This run uses the IHP SG13G2 PDK with a modified .lib file. The gates' delay, capacitance and power values were changed, so the results differ from those of the original IHP SG13G2. The other PDK files (.lef, .gds, wire RC) are unchanged.

--- src/rtl/usb_bit_receiver_pkg.sv ---
// Shared types and constants for the USB receive bit front end.
package usb_bit_receiver_pkg;

  typedef enum logic [1:0] {
    BUS_SE0 = 2'b00,
    BUS_K   = 2'b01,
    BUS_J   = 2'b10,
    BUS_SE1 = 2'b11
  } bus_state_t;

  typedef enum logic [2:0] {
    RX_IDLE,
    RX_SYNC,
    RX_DATA,
    RX_EOP1,
    RX_EOP2,
    RX_ERRWAIT
  } rx_state_t;

  // Bit i is the i-th decoded SYNC bit in bus order (KJKJKJKK -> 0,0,0,0,0,0,0,1).
  localparam logic [7:0] SYNC_PATTERN = 8'b1000_0000;
  localparam int         STUFF_LIMIT  = 6;

  function automatic logic is_data_level(input bus_state_t s);
    return (s == BUS_J) || (s == BUS_K);
  endfunction

endpackage

--- src/rtl/usb_nrzi_unstuffer.sv ---
// NRZI decoder with consecutive-ones tracking, stuff-bit removal and stuff error detection.
module usb_nrzi_unstuffer
  import usb_bit_receiver_pkg::*;
(
  input  logic       clk,
  input  logic       rst_n,
  input  bus_state_t bus,
  input  logic       active,
  output logic       data_bit,
  output logic       bit_valid,
  output logic       stuff_err
);

  bus_state_t prev_level;
  logic [2:0] ones_cnt;
  logic       level_ok;
  logic       stuff_slot;

  assign level_ok   = is_data_level(bus);
  assign data_bit   = (bus == prev_level);
  assign stuff_slot = (ones_cnt == 3'(STUFF_LIMIT));
  assign bit_valid  = active && level_ok && !stuff_slot;
  assign stuff_err  = active && level_ok && stuff_slot && data_bit;

  // NOTE: state registers use non-blocking assignments so every flop samples
  // pre-edge values; blocking here would create order-dependent simulation.
  always_ff @(posedge clk or negedge rst_n) begin
    if (!rst_n) begin
      prev_level <= BUS_J;
      ones_cnt   <= '0;
    end else begin
      if (level_ok) prev_level <= bus;
      if (!active) begin
        ones_cnt <= '0;
      end else if (level_ok) begin
        if (stuff_slot || !data_bit) ones_cnt <= '0;
        else                         ones_cnt <= ones_cnt + 3'd1;
      end
    end
  end

endmodule

--- src/rtl/usb_bit_receiver.sv ---
// USB receive front end: SYNC hunt, byte assembly, EOP framing and error reporting.
// Optional PID check enabled by defining USB_RX_PID_CHECK_EN.
module usb_bit_receiver
  import usb_bit_receiver_pkg::*;
#(
  parameter int MAX_BYTES = 11
) (
  input  logic       clock,
  input  logic       reset_n,
  input  logic       DP_in,
  input  logic       DM_in,
  input  logic       rx_enable,
  output logic [7:0] rx_byte,
  output logic       rx_byte_valid,
  output logic       rx_sop,
  output logic       rx_eop,
  output logic       rx_error,
  output logic       rx_busy
);

  localparam int BCW = $clog2(MAX_BYTES + 1);

  rx_state_t      state, next_state;
  bus_state_t     bus_q;
  logic           data_bit, bit_valid, stuff_err, in_data;
  logic [6:0]     shreg;
  logic [7:0]     assembled;
  logic [2:0]     bit_cnt;
  logic [BCW-1:0] byte_cnt;
  logic [2:0]     sync_idx;
  logic           j_seen;
  logic           pid_bad, pid_err_q;
  logic           take_bit, emit_byte, emit_sop, emit_eop, emit_err;

  assign in_data   = (state == RX_DATA);
  assign assembled = {data_bit, shreg};

`ifdef USB_RX_PID_CHECK_EN
  assign pid_bad = (byte_cnt == '0) && (assembled[7:4] != ~assembled[3:0]);
`else
  assign pid_bad = 1'b0;
`endif

  usb_nrzi_unstuffer u_unstuffer (
    .clk       (clock),
    .rst_n     (reset_n),
    .bus       (bus_q),
    .active    (in_data),
    .data_bit  (data_bit),
    .bit_valid (bit_valid),
    .stuff_err (stuff_err)
  );

  always_ff @(posedge clock or negedge reset_n) begin
    if (!reset_n) begin
      bus_q <= BUS_J;
      state <= RX_IDLE;
    end else begin
      bus_q <= bus_state_t'({DP_in, DM_in});
      state <= next_state;
    end
  end

  // NOTE: every signal driven here gets a default first, so no path can
  // leave one unassigned and infer a latch.
  always_comb begin
    next_state = state;
    take_bit   = 1'b0;
    emit_byte  = 1'b0;
    emit_sop   = 1'b0;
    emit_eop   = 1'b0;
    emit_err   = 1'b0;
    unique case (state)
      RX_IDLE: if (bus_q == BUS_K) next_state = RX_SYNC;
      RX_SYNC: begin
        if (is_data_level(bus_q) && (data_bit == SYNC_PATTERN[sync_idx])) begin
          if (sync_idx == 3'd7) begin
            next_state = RX_DATA;
            emit_sop   = 1'b1;
          end
        end else begin
          next_state = RX_IDLE;
        end
      end
      RX_DATA: begin
        if (pid_err_q || bus_q == BUS_SE1 || stuff_err) begin
          next_state = RX_ERRWAIT;
        end else if (bus_q == BUS_SE0) begin
          next_state = RX_EOP1;
        end else if (bit_valid) begin
          if (bit_cnt == 3'd7 && byte_cnt == BCW'(MAX_BYTES)) begin
            next_state = RX_ERRWAIT;
          end else begin
            take_bit  = 1'b1;
            emit_byte = (bit_cnt == 3'd7);
          end
        end
      end
      RX_EOP1: next_state = (bus_q == BUS_SE0) ? RX_EOP2 : RX_ERRWAIT;
      RX_EOP2: begin
        if (bus_q == BUS_J) begin
          if (bit_cnt == 3'd0 && byte_cnt != '0) begin
            next_state = RX_IDLE;
            emit_eop   = 1'b1;
          end else begin
            next_state = RX_ERRWAIT;
          end
        end else if (bus_q != BUS_SE0) begin
          next_state = RX_ERRWAIT;
        end
      end
      RX_ERRWAIT: if (bus_q == BUS_J && j_seen) next_state = RX_IDLE;
      default: next_state = RX_IDLE;
    endcase
    // Disabling the receiver abandons the packet without any framing pulse.
    if (!rx_enable) begin
      next_state = RX_IDLE;
      take_bit   = 1'b0;
      emit_byte  = 1'b0;
      emit_sop   = 1'b0;
      emit_eop   = 1'b0;
    end
    emit_err = (next_state == RX_ERRWAIT) && (state != RX_ERRWAIT);
  end

  always_ff @(posedge clock or negedge reset_n) begin
    if (!reset_n) begin
      rx_byte       <= '0;
      rx_byte_valid <= 1'b0;
      rx_sop        <= 1'b0;
      rx_eop        <= 1'b0;
      rx_error      <= 1'b0;
      rx_busy       <= 1'b0;
      pid_err_q     <= 1'b0;
      shreg         <= '0;
      bit_cnt       <= '0;
      byte_cnt      <= '0;
      sync_idx      <= 3'd1;
      j_seen        <= 1'b0;
    end else begin
      rx_byte_valid <= emit_byte;
      rx_sop        <= emit_sop;
      rx_eop        <= emit_eop;
      rx_error      <= emit_err;
      rx_busy       <= (next_state != RX_IDLE);
      pid_err_q     <= emit_byte && pid_bad;
      if (emit_byte) rx_byte <= assembled;
      if (state == RX_IDLE || state == RX_SYNC) begin
        bit_cnt  <= '0;
        byte_cnt <= '0;
      end else if (take_bit) begin
        shreg   <= assembled[7:1];
        bit_cnt <= bit_cnt + 3'd1;
        if (bit_cnt == 3'd7) byte_cnt <= byte_cnt + 1'b1;
      end
      sync_idx <= (state == RX_SYNC) ? sync_idx + 3'd1 : 3'd1;
      j_seen   <= (state == RX_ERRWAIT) && (bus_q == BUS_J);
    end
  end

endmodule

--- config.mk ---
export PLATFORM = ihp-sg13g2
export DESIGN_NAME = usb_bit_receiver
export DESIGN_NICKNAME = d
export VERILOG_FILES = /design/src/rtl/usb_bit_receiver_pkg.sv /design/src/rtl/usb_nrzi_unstuffer.sv /design/src/rtl/usb_bit_receiver.sv
export SDC_FILE = /design/constraint.sdc
export NUM_CORES = 1
export LEC_CHECK = 0
export BUFFER_PORTS_ARGS = -buffer_cell sg13g2_buf_2
export CAP_MARGIN = 20
export CORE_MARGIN = 25
export CORE_UTILIZATION = 40
export CTS_CLUSTER_SIZE = 4
export DETAILED_ROUTE_END_ITERATION = 6
export GPL_TIMING_DRIVEN = 0
export LIB_FILES = /design/modified/sg13g2_stdcell_typ_1p20V_25C.lib
export PLACE_DENSITY = 0.69
export SETUP_SLACK_MARGIN = 0.2
export SYNTH_ARGS = -nofsm -noshare
export SYNTH_HDL_FRONTEND = slang
export SYNTH_SLANG_ARGS = --single-unit
--- constraint.sdc ---
create_clock -name clock -period 1.4 [get_ports clock]
set_input_delay 0.21 -clock clock [delete_from_list [all_inputs] [get_ports clock]]
set_output_delay 0.21 -clock clock [all_outputs]
set_load 0.005 [all_outputs]
--- ihp-sg13g2_excerpts/config.mk ---
# Some lines of ihp-sg13g2/config.mk
# A value set with ?= is a default, which the design's own settings replace.
export DONT_USE_CELLS += \
sg13g2_lgcp_1 \
sg13g2_sighold \
sg13g2_slgcp_1 \
sg13g2_dfrbp_2
export CORE_MARGIN ?= 17.5
export PLACE_DENSITY ?= 0.65
export MIN_ROUTING_LAYER    ?= Metal2
export MAX_ROUTING_LAYER    ?= Metal5
--- ihp-sg13g2_excerpts/tech.lef ---
# Some lines of ihp-sg13g2/lef/sg13g2_tech.lef
LAYER Metal2
  TYPE ROUTING ;
  DIRECTION VERTICAL ;
  PITCH 0.48 ;
  WIDTH 0.20 ;
END Metal2
LAYER Metal3
  TYPE ROUTING ;
  DIRECTION HORIZONTAL ;
  PITCH 0.42 ;
  WIDTH 0.20 ;
END Metal3
LAYER Metal4
  TYPE ROUTING ;
  DIRECTION VERTICAL ;
  PITCH 0.48 ;
  WIDTH 0.20 ;
END Metal4
LAYER Metal5
  TYPE ROUTING ;
  DIRECTION HORIZONTAL ;
  PITCH 0.42 ;
  WIDTH 0.20 ;
END Metal5
# Some lines of ihp-sg13g2/lef/sg13g2_stdcell.lef
SITE CoreSite
  CLASS CORE ;
  SIZE 0.48 BY 3.78 ;
END CoreSite
--- ihp-sg13g2_excerpts/setRC.tcl ---
# Some lines of ihp-sg13g2/setRC.tcl
# kohm/um and pF/um, for estimates until the routed wires are extracted.
set_layer_rc -layer Metal2 -resistance 2.53519E-03 -capacitance 1.69121E-04
set_layer_rc -layer Metal3 -resistance 1.54329E-03 -capacitance 1.82832E-04
set_layer_rc -layer Metal4 -resistance 6.31424E-04 -capacitance 1.66454E-04
set_layer_rc -layer Metal5 -resistance 6.84051E-04 -capacitance 8.57431E-05
set_wire_rc -signal -resistance 2.07259E-03 -capacitance 1.73072E-04
set_wire_rc -clock -resistance 2.48603E-03 -capacitance 1.44812E-04
--- ihp-sg13g2_excerpts/modified/cells.lib ---
/* modified .lib (not the original values) */
/* Excerpt of the modified library that the flow read. It holds, for a selection of cell families,
   the type with the most instances after synthesis of the first run. It also covers part of the
   worst setup path after layout of the first run. Some of that path's arcs have their delay table,
   with only the index points near the path's slews and loads. The other tables are samples, cut to
   their first index points. Other cells, attributes and tables are omitted. */
/* /design/modified/sg13g2_stdcell_typ_1p20V_25C.lib (modified) */
library (sg13g2_stdcell_typ_1p20V_25C) {
  delay_model : table_lookup;
  capacitive_load_unit (1,pf);
  leakage_power_unit : "1pW";
  time_unit : "1ns";
  voltage_unit : "1V";
  nom_voltage : 1.2;
  power_lut_template (POWER_7x7ds1) {
    variable_1 : input_transition_time;
    variable_2 : total_output_net_capacitance;
  }
  lu_table_template (TIMING_DELAY_7x7ds1) {
    variable_1 : input_net_transition;
    variable_2 : total_output_net_capacitance;
  }
  power_lut_template (passive_POWER_7x1ds1) {
    variable_1 : input_transition_time;
  }
  cell (sg13g2_a21oi_1) {
    area : 9.072;
    cell_leakage_power : 97.3055;
    pin (Y) {
      direction : "output";
      function : "!((A1*A2)+B1)";
      max_capacitance : 0.3;
      timing () {
        related_pin : "A1";
        timing_sense : negative_unate;
        timing_type : combinational;
        cell_rise (TIMING_DELAY_7x7ds1) {
          index_1 ("0.0186, 0.0966");
          index_2 ("0.001, 0.0234, 0.039");
          values ( \
            "0.050663, 0.192999, 0.290235", \
            "0.0784596, 0.228055, 0.325749" \
          );
        }
      }
    }
    pin (A1) {
      direction : "input";
      capacitance : 0.00418935;
    }
    pin (A2) {
      direction : "input";
      capacitance : 0.00423879;
    }
    pin (B1) {
      direction : "input";
      capacitance : 0.00400082;
    }
  }
  cell (sg13g2_and2_1) {
    area : 9.072;
    cell_leakage_power : 185.774;
    pin (X) {
      direction : "output";
      function : "(A*B)";
      max_capacitance : 0.3;
      timing () {
        related_pin : "A";
        timing_sense : positive_unate;
        timing_type : combinational;
        cell_rise (TIMING_DELAY_7x7ds1) {
          index_1 ("0.0186, 0.0966, 0.174");
          index_2 ("0.001, 0.0234");
          values ( \
            "0.0775681, 0.158046", \
            "0.11523, 0.196847", \
            "0.139945, 0.222528" \
          );
        }
      }
    }
    pin (A) {
      direction : "input";
      capacitance : 0.00287309;
    }
    pin (B) {
      direction : "input";
      capacitance : 0.00286582;
    }
  }
  cell (sg13g2_buf_4) {
    area : 14.5152;
    cell_leakage_power : 239.521;
    pin (X) {
      direction : "output";
      function : "A";
      max_capacitance : 1.2;
    }
    pin (A) {
      direction : "input";
      capacitance : 0.00507195;
    }
  }
  cell (sg13g2_buf_8) {
    area : 23.5872;
    pin (X) {
      direction : "output";
      function : "A";
      max_capacitance : 2.4;
      timing () {
        related_pin : "A";
        timing_sense : positive_unate;
        timing_type : combinational;
        cell_rise (TIMING_DELAY_7x7ds1) {
          index_1 ("0.0186, 0.0966, 0.174");
          index_2 ("0.001, 0.1872, 0.312");
          values ( \
            "0.054753, 0.126137, 0.169126", \
            "0.0918049, 0.164341, 0.207185", \
            "0.11591, 0.190371, 0.233122" \
          );
        }
      }
    }
    pin (A) {
      direction : "input";
      capacitance : 0.0117351;
    }
  }
  cell (sg13g2_dfrbpq_1) {
    area : 48.9888;
    cell_leakage_power : 403.308;
    pin (Q) {
      direction : "output";
      function : "IQ";
      max_capacitance : 0.3;
    }
    pin (CLK) {
      direction : "input";
      capacitance : 0.00365598;
      internal_power () {
        rise_power (passive_POWER_7x1ds1) {
          index_1 ("0.0186, 0.0966, 0.174");
          values ( \
            "0.00673855, 0.0065029, 0.00651901" \
          );
        }
      }
    }
    pin (D) {
      direction : "input";
      capacitance : 0.0018739;
    }
    pin (RESET_B) {
      direction : "input";
      capacitance : 0.00671439;
    }
    ff (IQ,IQN) {
      clear : "RESET_B'";
      clocked_on : "CLK";
      next_state : "D";
    }
  }
  cell (sg13g2_dfrbpq_2) {
    area : 50.8032;
    pin (Q) {
      direction : "output";
      function : "IQ";
      max_capacitance : 0.6;
      timing () {
        related_pin : "CLK";
        timing_sense : non_unate;
        timing_type : rising_edge;
        cell_rise (TIMING_DELAY_7x7ds1) {
          index_1 ("0.0186, 0.0966");
          index_2 ("0.001, 0.0468, 0.078");
          values ( \
            "0.167479, 0.239245, 0.282804", \
            "0.205028, 0.276785, 0.320311" \
          );
        }
      }
    }
    pin (CLK) {
      direction : "input";
      capacitance : 0.00366836;
    }
    pin (D) {
      direction : "input";
      capacitance : 0.00187873;
    }
    pin (RESET_B) {
      direction : "input";
      capacitance : 0.00677255;
    }
    ff (IQ,IQN) {
      clear : "RESET_B'";
      clocked_on : "CLK";
      next_state : "D";
    }
  }
  cell (sg13g2_inv_1) {
    area : 5.4432;
    cell_leakage_power : 93.2447;
    pin (Y) {
      direction : "output";
      function : "!(A)";
      max_capacitance : 0.3;
      timing () {
        related_pin : "A";
        timing_sense : negative_unate;
        timing_type : combinational;
        cell_rise (TIMING_DELAY_7x7ds1) {
          index_1 ("0.0186, 0.0966, 0.174");
          index_2 ("0.001, 0.0234");
          values ( \
            "0.020976, 0.0865948", \
            "0.0406301, 0.129927", \
            "0.0504485, 0.164251" \
          );
        }
      }
    }
    pin (A) {
      direction : "input";
      capacitance : 0.00341227;
    }
  }
  cell (sg13g2_mux2_1) {
    area : 18.144;
    cell_leakage_power : 184.754;
    pin (X) {
      direction : "output";
      function : "(!S*A0)+(S*A1)";
      max_capacitance : 0.3;
      timing () {
        related_pin : "A0";
        timing_sense : positive_unate;
        timing_type : combinational;
        cell_rise (TIMING_DELAY_7x7ds1) {
          index_1 ("0.0186, 0.0966");
          index_2 ("0.001, 0.0234, 0.039");
          values ( \
            "0.0863164, 0.163473, 0.211971", \
            "0.125117, 0.202637, 0.251241" \
          );
        }
      }
      internal_power () {
        related_pin : "S";
        rise_power (POWER_7x7ds1) {
          index_1 ("0.0186, 0.0966, 0.174");
          index_2 ("0.001, 0.0234, 0.039");
          values ( \
            "0.00544606, 0.00567442, 0.00569092", \
            "0.00539126, 0.00560804, 0.00564308", \
            "0.00537254, 0.00554684, 0.0055838" \
          );
        }
      }
    }
    pin (A0) {
      direction : "input";
      capacitance : 0.00328105;
    }
    pin (A1) {
      direction : "input";
      capacitance : 0.00340384;
    }
    pin (S) {
      direction : "input";
      capacitance : 0.00595937;
    }
  }
  cell (sg13g2_nand2_1) {
    area : 7.2576;
    cell_leakage_power : 79.6207;
    pin (Y) {
      direction : "output";
      function : "!(A*B)";
      max_capacitance : 0.3;
    }
    pin (A) {
      direction : "input";
      capacitance : 0.00346312;
    }
    pin (B) {
      direction : "input";
      capacitance : 0.00357374;
    }
  }
  cell (sg13g2_nand4_1) {
    area : 10.8864;
    pin (Y) {
      direction : "output";
      function : "!(A*B*C*D)";
      max_capacitance : 0.3;
      timing () {
        related_pin : "B";
        timing_sense : negative_unate;
        timing_type : combinational;
        cell_rise (TIMING_DELAY_7x7ds1) {
          index_1 ("0.0186, 0.0966");
          index_2 ("0.001, 0.0234");
          values ( \
            "0.0231201, 0.070046", \
            "0.0443164, 0.102247" \
          );
        }
      }
    }
    pin (A) {
      direction : "input";
      capacitance : 0.00344524;
    }
    pin (B) {
      direction : "input";
      capacitance : 0.00361241;
    }
    pin (C) {
      direction : "input";
      capacitance : 0.00363488;
    }
    pin (D) {
      direction : "input";
      capacitance : 0.00359921;
    }
  }
  cell (sg13g2_nor2_1) {
    area : 7.2576;
    cell_leakage_power : 80.4358;
    pin (Y) {
      direction : "output";
      function : "!(A+B)";
      max_capacitance : 0.3;
      internal_power () {
        related_pin : "B";
        rise_power (POWER_7x7ds1) {
          index_1 ("0.0186, 0.0966, 0.174");
          index_2 ("0.001, 0.0234");
          values ( \
            "0.0013741, 0.00163111", \
            "0.00132278, 0.0014753", \
            "0.00141757, 0.00146169" \
          );
        }
      }
    }
    pin (A) {
      direction : "input";
      capacitance : 0.00456102;
    }
    pin (B) {
      direction : "input";
      capacitance : 0.00437859;
    }
  }
  cell (sg13g2_nor2b_2) {
    area : 12.7008;
    pin (Y) {
      direction : "output";
      function : "!(A+!B_N)";
      max_capacitance : 0.6;
      timing () {
        related_pin : "B_N";
        timing_sense : positive_unate;
        timing_type : combinational;
        cell_rise (TIMING_DELAY_7x7ds1) {
          index_1 ("0.0186, 0.0966");
          index_2 ("0.001, 0.0468");
          values ( \
            "0.0604891, 0.164766", \
            "0.0897697, 0.194138" \
          );
        }
      }
    }
    pin (A) {
      direction : "input";
      capacitance : 0.00850748;
    }
    pin (B_N) {
      direction : "input";
      capacitance : 0.0040207;
    }
  }
  cell (sg13g2_o21ai_1) {
    area : 9.072;
    cell_leakage_power : 192.493;
    pin (Y) {
      direction : "output";
      function : "!((A1+A2)*B1)";
      max_capacitance : 0.3;
      timing () {
        related_pin : "A1";
        timing_sense : negative_unate;
        timing_type : combinational;
        cell_rise (TIMING_DELAY_7x7ds1) {
          index_1 ("0.0186, 0.0966");
          index_2 ("0.001, 0.0234, 0.039");
          values ( \
            "0.0634994, 0.212446, 0.314435", \
            "0.0905809, 0.24323, 0.345488" \
          );
        }
      }
    }
    pin (A1) {
      direction : "input";
      capacitance : 0.00482132;
    }
    pin (A2) {
      direction : "input";
      capacitance : 0.00477706;
    }
    pin (B1) {
      direction : "input";
      capacitance : 0.00458977;
    }
  }
  cell (sg13g2_or3_1) {
    area : 12.7008;
    pin (X) {
      direction : "output";
      function : "(A+B+C)";
      max_capacitance : 0.3;
      timing () {
        related_pin : "A";
        timing_sense : positive_unate;
        timing_type : combinational;
        cell_fall (TIMING_DELAY_7x7ds1) {
          index_1 ("0.0186, 0.0966");
          index_2 ("0.001, 0.0234, 0.039");
          values ( \
            "0.144932, 0.226621, 0.267902", \
            "0.174371, 0.256228, 0.297899" \
          );
        }
      }
    }
    pin (A) {
      direction : "input";
      capacitance : 0.00345033;
    }
    pin (B) {
      direction : "input";
      capacitance : 0.00336175;
    }
    pin (C) {
      direction : "input";
      capacitance : 0.0031961;
    }
  }
  cell (sg13g2_or4_1) {
    area : 14.5152;
    cell_leakage_power : 170.029;
    pin (X) {
      direction : "output";
      function : "(A+B+C+D)";
      max_capacitance : 0.3;
    }
    pin (A) {
      direction : "input";
      capacitance : 0.00344184;
    }
    pin (B) {
      direction : "input";
      capacitance : 0.00332121;
    }
    pin (C) {
      direction : "input";
      capacitance : 0.00327764;
    }
    pin (D) {
      direction : "input";
      capacitance : 0.00316845;
    }
  }
  cell (sg13g2_xnor2_1) {
    area : 14.5152;
    cell_leakage_power : 136.337;
    pin (Y) {
      direction : "output";
      function : "!(A^B)";
      max_capacitance : 0.3;
      timing () {
        related_pin : "A";
        timing_sense : non_unate;
        timing_type : combinational;
        cell_rise (TIMING_DELAY_7x7ds1) {
          index_1 ("0.0186, 0.0966");
          index_2 ("0.001, 0.0234, 0.039");
          values ( \
            "0.041341, 0.141675, 0.210024", \
            "0.0622727, 0.166123, 0.234748" \
          );
        }
      }
    }
    pin (A) {
      direction : "input";
      capacitance : 0.00809538;
    }
    pin (B) {
      direction : "input";
      capacitance : 0.00732717;
    }
  }
}
# results with the modified .lib
-- Use of the excerpt's cells after synthesis of the first run
- cells by type (cell ; count ; area (um^2)):
    dfrbpq_1 ; 41 ; 2008.5
    nor2_1 ; 19 ; 137.9
    mux2_1 ; 15 ; 272.2
    a21oi_1 ; 13 ; 117.9
    inv_1 ; 12 ; 65.3
    nand2_1 ; 9 ; 65.3
    and2_1 ; 7 ; 63.5
    xnor2_1 ; 6 ; 87.1
    o21ai_1 ; 6 ; 54.4
    nand4_1 ; 3 ; 32.7
    buf_4 ; 2 ; 29.0
    buf_8 ; 1 ; 23.6
    or4_1 ; 1 ; 14.5
    nor2b_2 ; 1 ; 12.7
    or3_1 ; 1 ; 12.7
    other types (14) ; 45 ; 500.7
    all cells ; 182 ; 3498.1

-- Slew, load and delay along the final worst setup path of the first run
Loads are pin plus wire capacitance. Wire resistance can move a delay away from a plain table lookup.
- path kind: flip-flop to flip-flop
- launch clock arrival: 0.2355 ns
- arcs (cell ; pins ; transitions ; input wire delay (ns) ; input slew (ns) ; load (pF) ; arc delay (ns)):
    dfrbpq_2 ; CLK to Q ; rise to rise ; 0.0000 ; 0.0456 ; 0.0168 ; 0.2051
    nor2b_2 ; B_N to Y ; rise to rise ; 0.0003 ; 0.0470 ; 0.0185 ; 0.1110
    buf_8 ; A to X ; rise to rise ; 0.0002 ; 0.0724 ; 0.0144 ; 0.0855
    nand3_1 ; B to Y ; rise to fall ; 0.0002 ; 0.0227 ; 0.0217 ; 0.1331
    buf_1 ; A to X ; fall to fall ; 0.0001 ; 0.1497 ; 0.0066 ; 0.1113
    buf_1 ; A to X ; fall to fall ; 0.0001 ; 0.0330 ; 0.0046 ; 0.0664
    buf_2 ; A to X ; fall to fall ; 0.0000 ; 0.0240 ; 0.0073 ; 0.0706
    buf_1 ; A to X ; fall to fall ; 0.0001 ; 0.0240 ; 0.0077 ; 0.0699
    buf_2 ; A to X ; fall to fall ; 0.0001 ; 0.0322 ; 0.0196 ; 0.0905
    or3_1 ; A to X ; fall to fall ; 0.0001 ; 0.0412 ; 0.0112 ; 0.1907
    nand4_1 ; B to Y ; fall to rise ; 0.0001 ; 0.0632 ; 0.0025 ; 0.0387
- arrival: 1.4097 ns
- data required time: 1.5198 ns
- path slack: 0.1101 ns

# results with the modified .lib
==> results of run 1 <==
flip-flops by register name, indices dropped and copies added (netlist names), 2 cells and up:
name	count
shreg	7
u_unstuffer.ones_cnt	3
u_unstuffer.prev_level	2
bus_q	2
bit_cnt	3
state	3
sync_idx	3
rx_byte	8
byte_cnt	4
power breakdown:
| part | internal, mW | switching, mW | total (mW) |
|---|---|---|---|
| combinational | 0.0363 | 0.0804 | 0.117 |
| clock | 0.309 | 0.328 | 0.637 |
| sequential | 0.972 | 0.00777 | 0.979 |
| total | 1.32 | 0.416 | 1.73 |
cell usage in the layout (no fill, tap or decap), types with 2 or more instances in the layout:
cell,n
a21oi_1,12
nor2_1,18
nor2b_1,3
buf_2,34
buf_8,6
nand3b_1,3
nor3_1,5
o21ai_1,6
a221oi_1,2
and2_1,6
mux2_1,15
xnor2_1,6
nor4_2,4
nand2_1,7
inv_1,12
buf_1,30
dfrbpq_2,4
buf_16,2
nand2_2,2
dfrbpq_1,37
nand3_1,6
buf_4,10
nand2b_1,3
xor2_1,6
nor4_1,2
nor3_2,4
nand4_1,3
a21o_1,2
synthesized netlist by cell type, drive strengths merged (2+ instances only):
cell | count | area (sq um)
dfrbpq | 41 | 2010
nor2 | 19 | 138
mux2 | 15 | 272
a21oi | 13 | 118
inv | 12 | 65.3
nand2 | 9 | 65.3
nor3 | 9 | 88.9
and2 | 7 | 63.5
nand3 | 6 | 54.4
nor4 | 6 | 76.2
o21ai | 6 | 54.4
xnor2 | 6 | 87.1
xor2 | 6 | 87.1
buf | 5 | 67.1
nor2b | 4 | 39.9
a21o | 3 | 38.1
nand2b | 3 | 27.2
nand3b | 3 | 38.1
nand4 | 3 | 32.7
a221oi | 2 | 29.0
layer usage:
layer   up-vias  wire [um]  track usage [%]
Metal1      809          -                -
Metal3       56       2740             6.93
Metal2      679       3060             10.9
Metal4        2        317           0.0689
Metal5        -         11                0
timing repair:
action,in CTS,in global routing
setup endpoints to repair,32,31
hold buffers,0,0
endpoints found under the hold margin,0,0
gates resized for setup,36,9
gates cloned,0,0
setup buffers,26,4
pin swaps,16,12
worst max-delay path, stage by stage (launching register included):
cell,delay (ns)
dfrbpq_2,0.21
nor2b_2,0.11
buf_8,0.09
nand3_1,0.13
buf_1,0.11
buf_1,0.07
buf_2,0.07
buf_1,0.07
buf_2,0.09
or3_1,0.19
nand4_1,0.04
area by class of cell:
cell class / instances / area, sq um / area share [%]
Buffer: 5 / 78.0 / 1.77
Multi-Input combinational cell: 124 / 1430 / 32.4
Inverter: 12 / 65.3 / 1.48
Timing Repair Buffer: 61 / 631 / 14.3
Sequential cell: 41 / 2020 / 45.6
Clock buffer: 16 / 194 / 4.40
cells by family after synthesis:
| kind of cell | Yosys count | share of synthesized area, % |
|---|---|---|
| AO/OA/AOI/OAI | 25 | 7.16 |
| XOR/XNOR | 12 | 4.98 |
| buffers and inverters | 17 | 3.79 |
| flip-flops | 41 | 57.4 |
| multiplexers | 15 | 7.78 |
| AND/OR/NAND/NOR | 72 | 18.9 |
worst max path at each step:
stage / startpoint / end / slack [ns] / cells past startpoint
CTS: bus_q[0]$_DFF_PN0_ / rx_busy$_DFF_PN0_ / 0.17 / 8
global placement: state[2]$_DFF_PN0_ / bit_cnt[1]$_DFFE_PN0P_ / 0.003 / 6
detailed placement: bus_q[0]$_DFF_PN0_ / rx_byte[0]$_DFFE_PN0P_ / -0.29 / 8
finish: state[1]$_DFF_PN0_ / rx_busy$_DFF_PN0_ / 0.11 / 10
floorplan: bus_q[0]$_DFF_PN0_ / bit_cnt[1]$_DFFE_PN0P_ / 0.20 / 7
global route: bit_cnt[2]$_DFFE_PN0P_ / rx_error$_DFF_PN0_ / 0.05 / 6
through the flow:
step / utilization (%) / setup TNS (ns)
2_1_floorplan: - / 0
3_3_place_gp: 43.5 / 0
3_5_place_dp: 44.7 / -3.13
4_1_cts: 51.6 / 0
5_1_grt: 52.5 / 0
6_report: 52.5 / 0
==> results.sh, run 1 <==
export IMPL_clkLatencyLatePin_ns=0.24
export IMPL_hold_ws_ns=0.0548
export IMPL_drv_fanout=0
export IMPL_min_to="bus_q[0]$_DFF_PN0_"
export IMPL_synth_flop_cell="dfrbpq_1"
export IMPL_clock_path_buffers=2
export IMPL_hold_viol_final=0
export IMPL_fin_cells=259
export IMPL_hpwl_um=4080
export IMPL_std_cell_rows=24
export IMPL_nets=259
export IMPL_yosys_warnings=1
export IMPL_leakagePower_nw=256
export IMPL_reg2reg_depth=10
export IMPL_clk_pin_slew_worst_paths_ns=0.05
export IMPL_io_buffers=17
export IMPL_r2r_end="rx_busy$_DFF_PN0_"
export IMPL_drive_above_1_share_pct=27.4
export IMPL_cts_tree="built"
export IMPL_diodes=0
export IMPL_dieArea_sq_mm=0.0206
export IMPL_power_total_mw=1.73
export IMPL_ys_types=29
export IMPL_final_area_sq_mm=0.00442
export IMPL_ys_ff_latch=41
export IMPL_r2r_start="state[1]$_DFF_PN0_"
export IMPL_tap_cells=0
export IMPL_end_kind="flip-flop"
export IMPL_cts_root_buf="buf_4"
export IMPL_place_ws_ns=-0.288
export IMPL_core_sq_mm=0.00840
export IMPL_worstSetupStartpointType="flip-flop"
export IMPL_syn2layout_area_growth_pct=26.2
export IMPL_grt_pass1_vias=1593
export IMPL_relSlewSlack_pct=89.0
export IMPL_synth_nets=187
export IMPL_syn_inst=182
export IMPL_routabilityCongestion=0.467
export IMPL_finalSetupViolCount=0
export IMPL_min_period_over_period_pct=92.1
export IMPL_first_pass_iters=4
export IMPL_fillers=454
export IMPL_required_ns=1.52
export IMPL_ir_worst_vdd_mv=2.77
export IMPL_num_vias=1546
export IMPL_h_tree_depth=3
export IMPL_hold_depth=1
export IMPL_dpl_instance_area_sq_mm=0.00375
export IMPL_grt_max_degree=9
export IMPL_cap_violations=0
export IMPL_ys_seq_area_share_pct=57.4
export IMPL_cts_inserted_buffers=9
export IMPL_min_delay_start="DM_in"
export IMPL_syn_avg_cell_area_sq_um=19.2
export IMPL_drt_total_wl_um=6120
export IMPL_worstPathMaxFanout=3
export IMPL_grt_pass1_wl_um=9840
export IMPL_hp_class="input port to flip-flop"
export IMPL_fin_ws_ns=0.110
export IMPL_fin_crit_ns=1.29
export IMPL_fin_skew_ns=0.00875
export IMPL_rrSetupSlack_ns=0.11
export IMPL_io_pins=18
export IMPL_die_w_um=144
export IMPL_detail_route_vias_per_cell=5.97
export IMPL_clock_fmax_ghz=0.775
export IMPL_postRouteAntennaNets=0
export IMPL_tightestPinTransition_ns=0.277
export IMPL_rsz0062_at_grt="true"
export IMPL_power_density_mw_per_mm2=392
export IMPL_grt_usage_pct=4.36
export IMPL_syn_area_sq_mm=0.00350
export IMPL_drtIter0Drc=126
export IMPL_drv_slew=0
export IMPL_arrival_ns=1.41
export IMPL_grt_ovfl_total=0
export IMPL_antenna_found_initial=0
export IMPL_status="completed"
export IMPL_placed_cells=213
export IMPL_start_util_pct=41.6
export IMPL_path_class="flip-flop to flip-flop"
export IMPL_clkSinkCount=41
export IMPL_drc=0
export IMPL_fp_dieH_um=144
export IMPL_wl_per_cell_um=23.6
Note: power is estimated with default switching activity, not from simulation.
==> run 2, diff against run 1 <==
Settings changed: CELL_PAD_IN_SITES_DETAIL_PLACEMENT set to 1, CELL_PAD_IN_SITES_GLOBAL_PLACEMENT set to 2, CTS_CLUSTER_DIAMETER set to 120, PLACE_DENSITY 0.69 to 0.89.
# results with the modified .lib
==> results.sh, run 2 (synthesized netlist as in run 1, its figures left out) <==
export IMPL_path_class="flip-flop to flip-flop"
export IMPL_wl_metal4_um=247
export IMPL_p_int_mw=1.32
export IMPL_hp_class="input port to flip-flop"
export IMPL_final_cell_mix="dfrbpq_1 (36), buf_1 (31), buf_2 (31)"
export IMPL_syn2layout_area_growth_pct=24.7
export IMPL_worstSetupStartpointType="flip-flop"
export IMPL_hold_viol_final=0
export IMPL_num_vias=1552
export IMPL_fin_crit_ns=1.32
export IMPL_drtIter0Drc=101
export IMPL_p_sw_uw=427
export IMPL_dieArea_sq_mm=0.0206
export IMPL_clkLatencyLatePin_ns=0.24
export IMPL_required_ns=1.52
export IMPL_arrival_ns=1.43
export IMPL_drv_slew=0
export IMPL_finalSetupViolCount=0
export IMPL_swShare_pct=24.5
export IMPL_layout_commonest_cell="dfrbpq_1"
export IMPL_drive_above_1_share_pct=27.2
export IMPL_worstPathMaxFanout=5
export IMPL_fp_dieH_um=144
export IMPL_grt_ovfl_total=0
export IMPL_placed_cells=214
export IMPL_ir_worst_vdd_mv=2.57
export IMPL_clockPowerShare_pct=36.6
export IMPL_nets=257
export IMPL_antenna_found_initial=0
export IMPL_clk_pin_slew_worst_paths_ns=0.05
export IMPL_drt_total_wl_um=6660
export IMPL_grt_max_degree=9
export IMPL_core_sq_mm=0.00840
export IMPL_fin_skew_ns=0.00722
export IMPL_diodes=0
export IMPL_seqPwrFrac_pct=56.1
export IMPL_hold_ws_ns=0.0514
export IMPL_first_pass_iters=4
export IMPL_grt_pass1_vias=1733
export IMPL_clock_fmax_ghz=0.760
export IMPL_drt_metal2_wl_um=3360
export IMPL_wl_metal3_um=3040
export IMPL_grt_usage_pct=4.87
export IMPL_io_pins=18
export IMPL_rsz0062_at_grt="true"
export IMPL_fin_ws_ns=0.0849
export IMPL_relSlewSlack_pct=88.4
export IMPL_tightestPinTransition_ns=0.290
export IMPL_clkSinkCount=41
export IMPL_power_total_mw=1.75
export IMPL_power_density_mw_per_mm2=400
export IMPL_clock_path_buffers=2
export IMPL_drc=0
export IMPL_end_kind="flip-flop"
export IMPL_tap_cells=0
export IMPL_wl_per_cell_um=25.9
export IMPL_leakagePower_nw=231
export IMPL_io_buffers=17
export IMPL_fin_setup_tns_ns=0
export IMPL_place_ws_ns=-0.364
export IMPL_routabilityCongestion=0.474
export IMPL_top_register="rx_byte"
export IMPL_postRouteAntennaNets=0
export IMPL_pwr_share_comb_pct=7.2
export IMPL_reg_top3="rx_byte (8), shreg (7), byte_cnt (4)"
export IMPL_fin_cells=257
export IMPL_largest_reg_flops=8
export IMPL_cap_violations=0
export IMPL_fillers=555
export IMPL_cts_tree="built"
export IMPL_status="completed"
export IMPL_cts_root_buf="buf_4"
export IMPL_hpwl_um=4510
export IMPL_min_period_over_period_pct=93.9
export IMPL_postCtsHoldBufs=0
export IMPL_die_w_um=144
export IMPL_drv_fanout=0
export IMPL_detail_route_vias_per_cell=6.04
export IMPL_start_util_pct=41.6
export IMPL_h_tree_depth=3
export IMPL_grt_pass1_wl_um=11000
export IMPL_cts_inserted_buffers=9
export IMPL_std_cell_rows=24
run 2: final cells by class:
type	count	area (sq um)	share of cell area [%]
plain buffers	5	78.0	1.79
inverters	12	67.1	1.54
clock buffers	16	194	4.45
repair buffers	59	581	13.3
flip-flops and latches	41	2020	46.3
multi-input cells	124	1420	32.7
run 2: power by group through the flow:
stage / Clock (mW) / Combinational (mW) / Sequential, mW
2_1_floorplan: 0 / 0.0544 / 0.991
3_3_place_gp: 0 / 0.0896 / 0.992
3_5_place_dp: 0 / 0.0984 / 0.992
4_1_cts: 0.658 / 0.122 / 0.980
5_1_grt: 0.705 / 0.138 / 0.980
6_report: 0.640 / 0.126 / 0.980
run 2: through the flow:
step / area (sq um) / utilization, %
2_1_floorplan: 3500 / -
3_3_place_gp: 3650 / 43.5
3_5_place_dp: 3760 / 44.8
4_1_cts: 4310 / 51.3
5_1_grt: 4360 / 51.9
6_report: 4360 / 51.9
run 2: routing by layer:
metal   vias to the layer above  share of wire (%)  track usage [%]
Metal3                       29                 46             7.84
Metal5                        -               0.15                0
Metal1                      806                  -                -
Metal4                        2                3.7            0.253
Metal2                      715                 50             11.9
run 2: critical path: stages, from the launching register on:
cell,delay (ns)
dfrbpq_2,0.22
buf_8,0.09
buf_16,0.07
xor2_1,0.12
nor3_2,0.05
a21o_2,0.17
a221oi_1,0.21
a21o_1,0.20
nand4_1,0.07
run 2: final timing paths:
check	startpoint	end	slack (ns)	cells past startpoint
worst max-delay path	bus_q[0]$_DFF_PN0_	rx_busy$_DFF_PN0_	0.08	8
worst min-delay path	DM_in	bus_q[0]$_DFF_PN0_	0.05	1
worst max register to register	bus_q[0]$_DFF_PN0_	rx_busy$_DFF_PN0_	0.08	8
worst min register to register	sync_idx[0]$_DFF_PN1_	sync_idx[0]$_DFF_PN1_	0.28	1
max in group asynchronous	reset_n	rx_byte[2]$_DFFE_PN0P_	0.61	4
min in group asynchronous	reset_n	byte_cnt[2]$_DFFE_PN0P_	0.46	3
run 2: repair_timing:
action / 4_1_cts / 5_1_grt
endpoints found under the setup margin: 32 / 23
gates resized for setup: 34 / 8
pin swaps: 13 / 6
setup buffers: 23 / 4
==> run 3, diff against run 2 <==
Settings changed: CORE_ASPECT_RATIO set to 2.
# results with the modified .lib
==> results.sh, run 3 (synthesized netlist as in run 1, its figures left out) <==
export IMPL_clkLatencyLatePin_ns=0.25
export IMPL_crit_slowest_cell="a21o_2"
export IMPL_grt_pass1_vias=1675
export IMPL_tightestPinTransition_ns=0.318
export IMPL_layout_area_seq_sq_mm=0.00202
export IMPL_final_cell_mix="buf_1 (38), buf_2 (34), dfrbpq_1 (33)"
export IMPL_die_w_um=116
export IMPL_worstSetupStartpointType="flip-flop"
export IMPL_multiInputGateArea_sq_mm=0.00145
export IMPL_cpPeakStageDelay_ns=0.21
export IMPL_min_period_over_period_pct=97.3
export IMPL_dpl_instance_area_sq_mm=0.00375
export IMPL_end_kind="flip-flop"
export IMPL_top_register="rx_byte"
export IMPL_clk_pin_slew_worst_paths_ns=0.05
export IMPL_power_density_mw_per_mm2=385
export IMPL_required_ns=1.52
export IMPL_largest_reg_flops=8
export IMPL_grt_usage_pct=4.92
export IMPL_nets=273
export IMPL_drv_fanout=0
export IMPL_io_pins=18
export IMPL_drtIter0Drc=145
export IMPL_worstPathMaxFanout=7
export IMPL_fin_util_pct=55.2
export IMPL_wl_metal3_um=2680
export IMPL_cap_violations=0
export IMPL_io_buffers=17
export IMPL_drive_above_1_share_pct=32.2
export IMPL_drc=0
export IMPL_relSlewSlack_pct=87.3
export IMPL_rsz0062_at_grt="true"
export IMPL_h_tree_depth=3
export IMPL_p_int_mw=1.33
export IMPL_postCtsHoldBufs=0
export IMPL_ir_worst_vdd_mv=3.21
export IMPL_core_sq_mm=0.00839
export IMPL_grt_pass1_wl_um=11300
export IMPL_cp_top_family="buffers and inverters"
export IMPL_seqPwrFrac_pct=55.0
export IMPL_diodes=0
export IMPL_p_sw_uw=453
export IMPL_drt_total_wl_um=7960
export IMPL_grt_max_degree=9
export IMPL_start_util_pct=41.7
export IMPL_power_total_mw=1.78
export IMPL_top_layer="Metal4"
export IMPL_drv_slew=0
export IMPL_detail_route_vias_per_cell=6.31
export IMPL_fillers=546
export IMPL_routabilityCongestion=0.459
export IMPL_drt_metal2_wl_um=4800
export IMPL_grt_ovfl_total=0
export IMPL_dieArea_sq_mm=0.0212
export IMPL_critPathBufInv=3
export IMPL_postRouteAntennaNets=0
export IMPL_hold_ws_ns=0.0458
export IMPL_leakagePower_nw=217
export IMPL_arrival_ns=1.48
export IMPL_place_ws_ns=-0.421
export IMPL_status="completed"
export IMPL_fin_cells=273
export IMPL_finalSetupViolCount=0
export IMPL_wl_metal4_um=472
export IMPL_clockPowerShare_pct=36.8
export IMPL_fp_dieH_um=182
export IMPL_wl_per_cell_um=29.1
export IMPL_hp_class="input port to flip-flop"
export IMPL_syn2layout_area_growth_pct=32.4
export IMPL_cts_root_buf="buf_4"
export IMPL_fin_ws_ns=0.0372
export IMPL_clock_path_buffers=2
export IMPL_num_vias=1722
export IMPL_cts_inserted_buffers=9
export IMPL_cts_tree="built"
export IMPL_pwr_share_comb_pct=8.2
export IMPL_tap_cells=0
export IMPL_final_area_sq_mm=0.00463
export IMPL_placed_cells=212
export IMPL_std_cell_rows=34
export IMPL_path_class="flip-flop to flip-flop"
export IMPL_swShare_pct=25.4
export IMPL_layout_commonest_cell="buf_1"
export IMPL_critical_path_cell_chain="buf_8, buf_1, xor2_1, buf_1, nor4_2, a221oi_1, a21o_2, nand4_1"
export IMPL_crit_path_frequent_cell="buf_1"
export IMPL_clock_fmax_ghz=0.734
export IMPL_hpwl_um=4920
export IMPL_fin_skew_ns=0.00706
export IMPL_reg_top3="rx_byte (8), shreg (7), byte_cnt (4)"
export IMPL_fin_crit_ns=1.36
export IMPL_fin_setup_tns_ns=0
export IMPL_first_pass_iters=4
export IMPL_antenna_found_initial=0
export IMPL_hold_viol_final=0
export IMPL_clkSinkCount=41
[run 3: changes by cell type in the layout (fill, tap and decap cells not counted), sizes merged]
cell,previous run,this run
buf,80,96
[run 3: timing repair]
action / CTS / global route
gates resized for setup: 35 / 29
pin swaps: 13 / 25
setup endpoints to repair: 32 / 31
setup buffers: 22 / 23
[run 3: cell type report]
type	instances	share of cell area, %
timing repair buffer	75	17.5
multi-input combinational	124	31.3
clock buffer	16	4.19
buffer	5	1.68
inverter	12	1.57
sequential	41	43.7
[run 3: per-layer routing]
metal	global-route usage, %	up-vias
Metal2	14.0	822
Metal1	-	840
Metal3	6.27	60
Metal5	0	-
Metal4	0.439	0
[run 3: final timing paths]
kind,startpoint,to,slack (ns),depth (start not counted)
setup / recovery,bus_q[1]$_DFF_PN1_,rx_busy$_DFF_PN0_,0.04,8
hold / removal,DM_in,bus_q[0]$_DFF_PN0_,0.05,1
setup reg to reg,bus_q[1]$_DFF_PN1_,rx_busy$_DFF_PN0_,0.04,8
hold reg to reg,sync_idx[0]$_DFF_PN1_,sync_idx[0]$_DFF_PN1_,0.28,1
max in group asynchronous,reset_n,rx_byte[2]$_DFFE_PN0P_,0.59,3
min in group asynchronous,reset_n,u_unstuffer.prev_level[1]$_DFFE_PN1P_,0.15,1
[run 3: power by group through the flow]
stage / Combinational, mW / Sequential (mW) / Clock, mW
after floorplan: 0.0544 / 0.991 / 0
after global placement: 0.0909 / 0.992 / 0
after detailed placement: 0.0998 / 0.992 / 0
after CTS: 0.123 / 0.979 / 0.669
after global routing: 0.161 / 0.979 / 0.716
final: 0.147 / 0.980 / 0.655
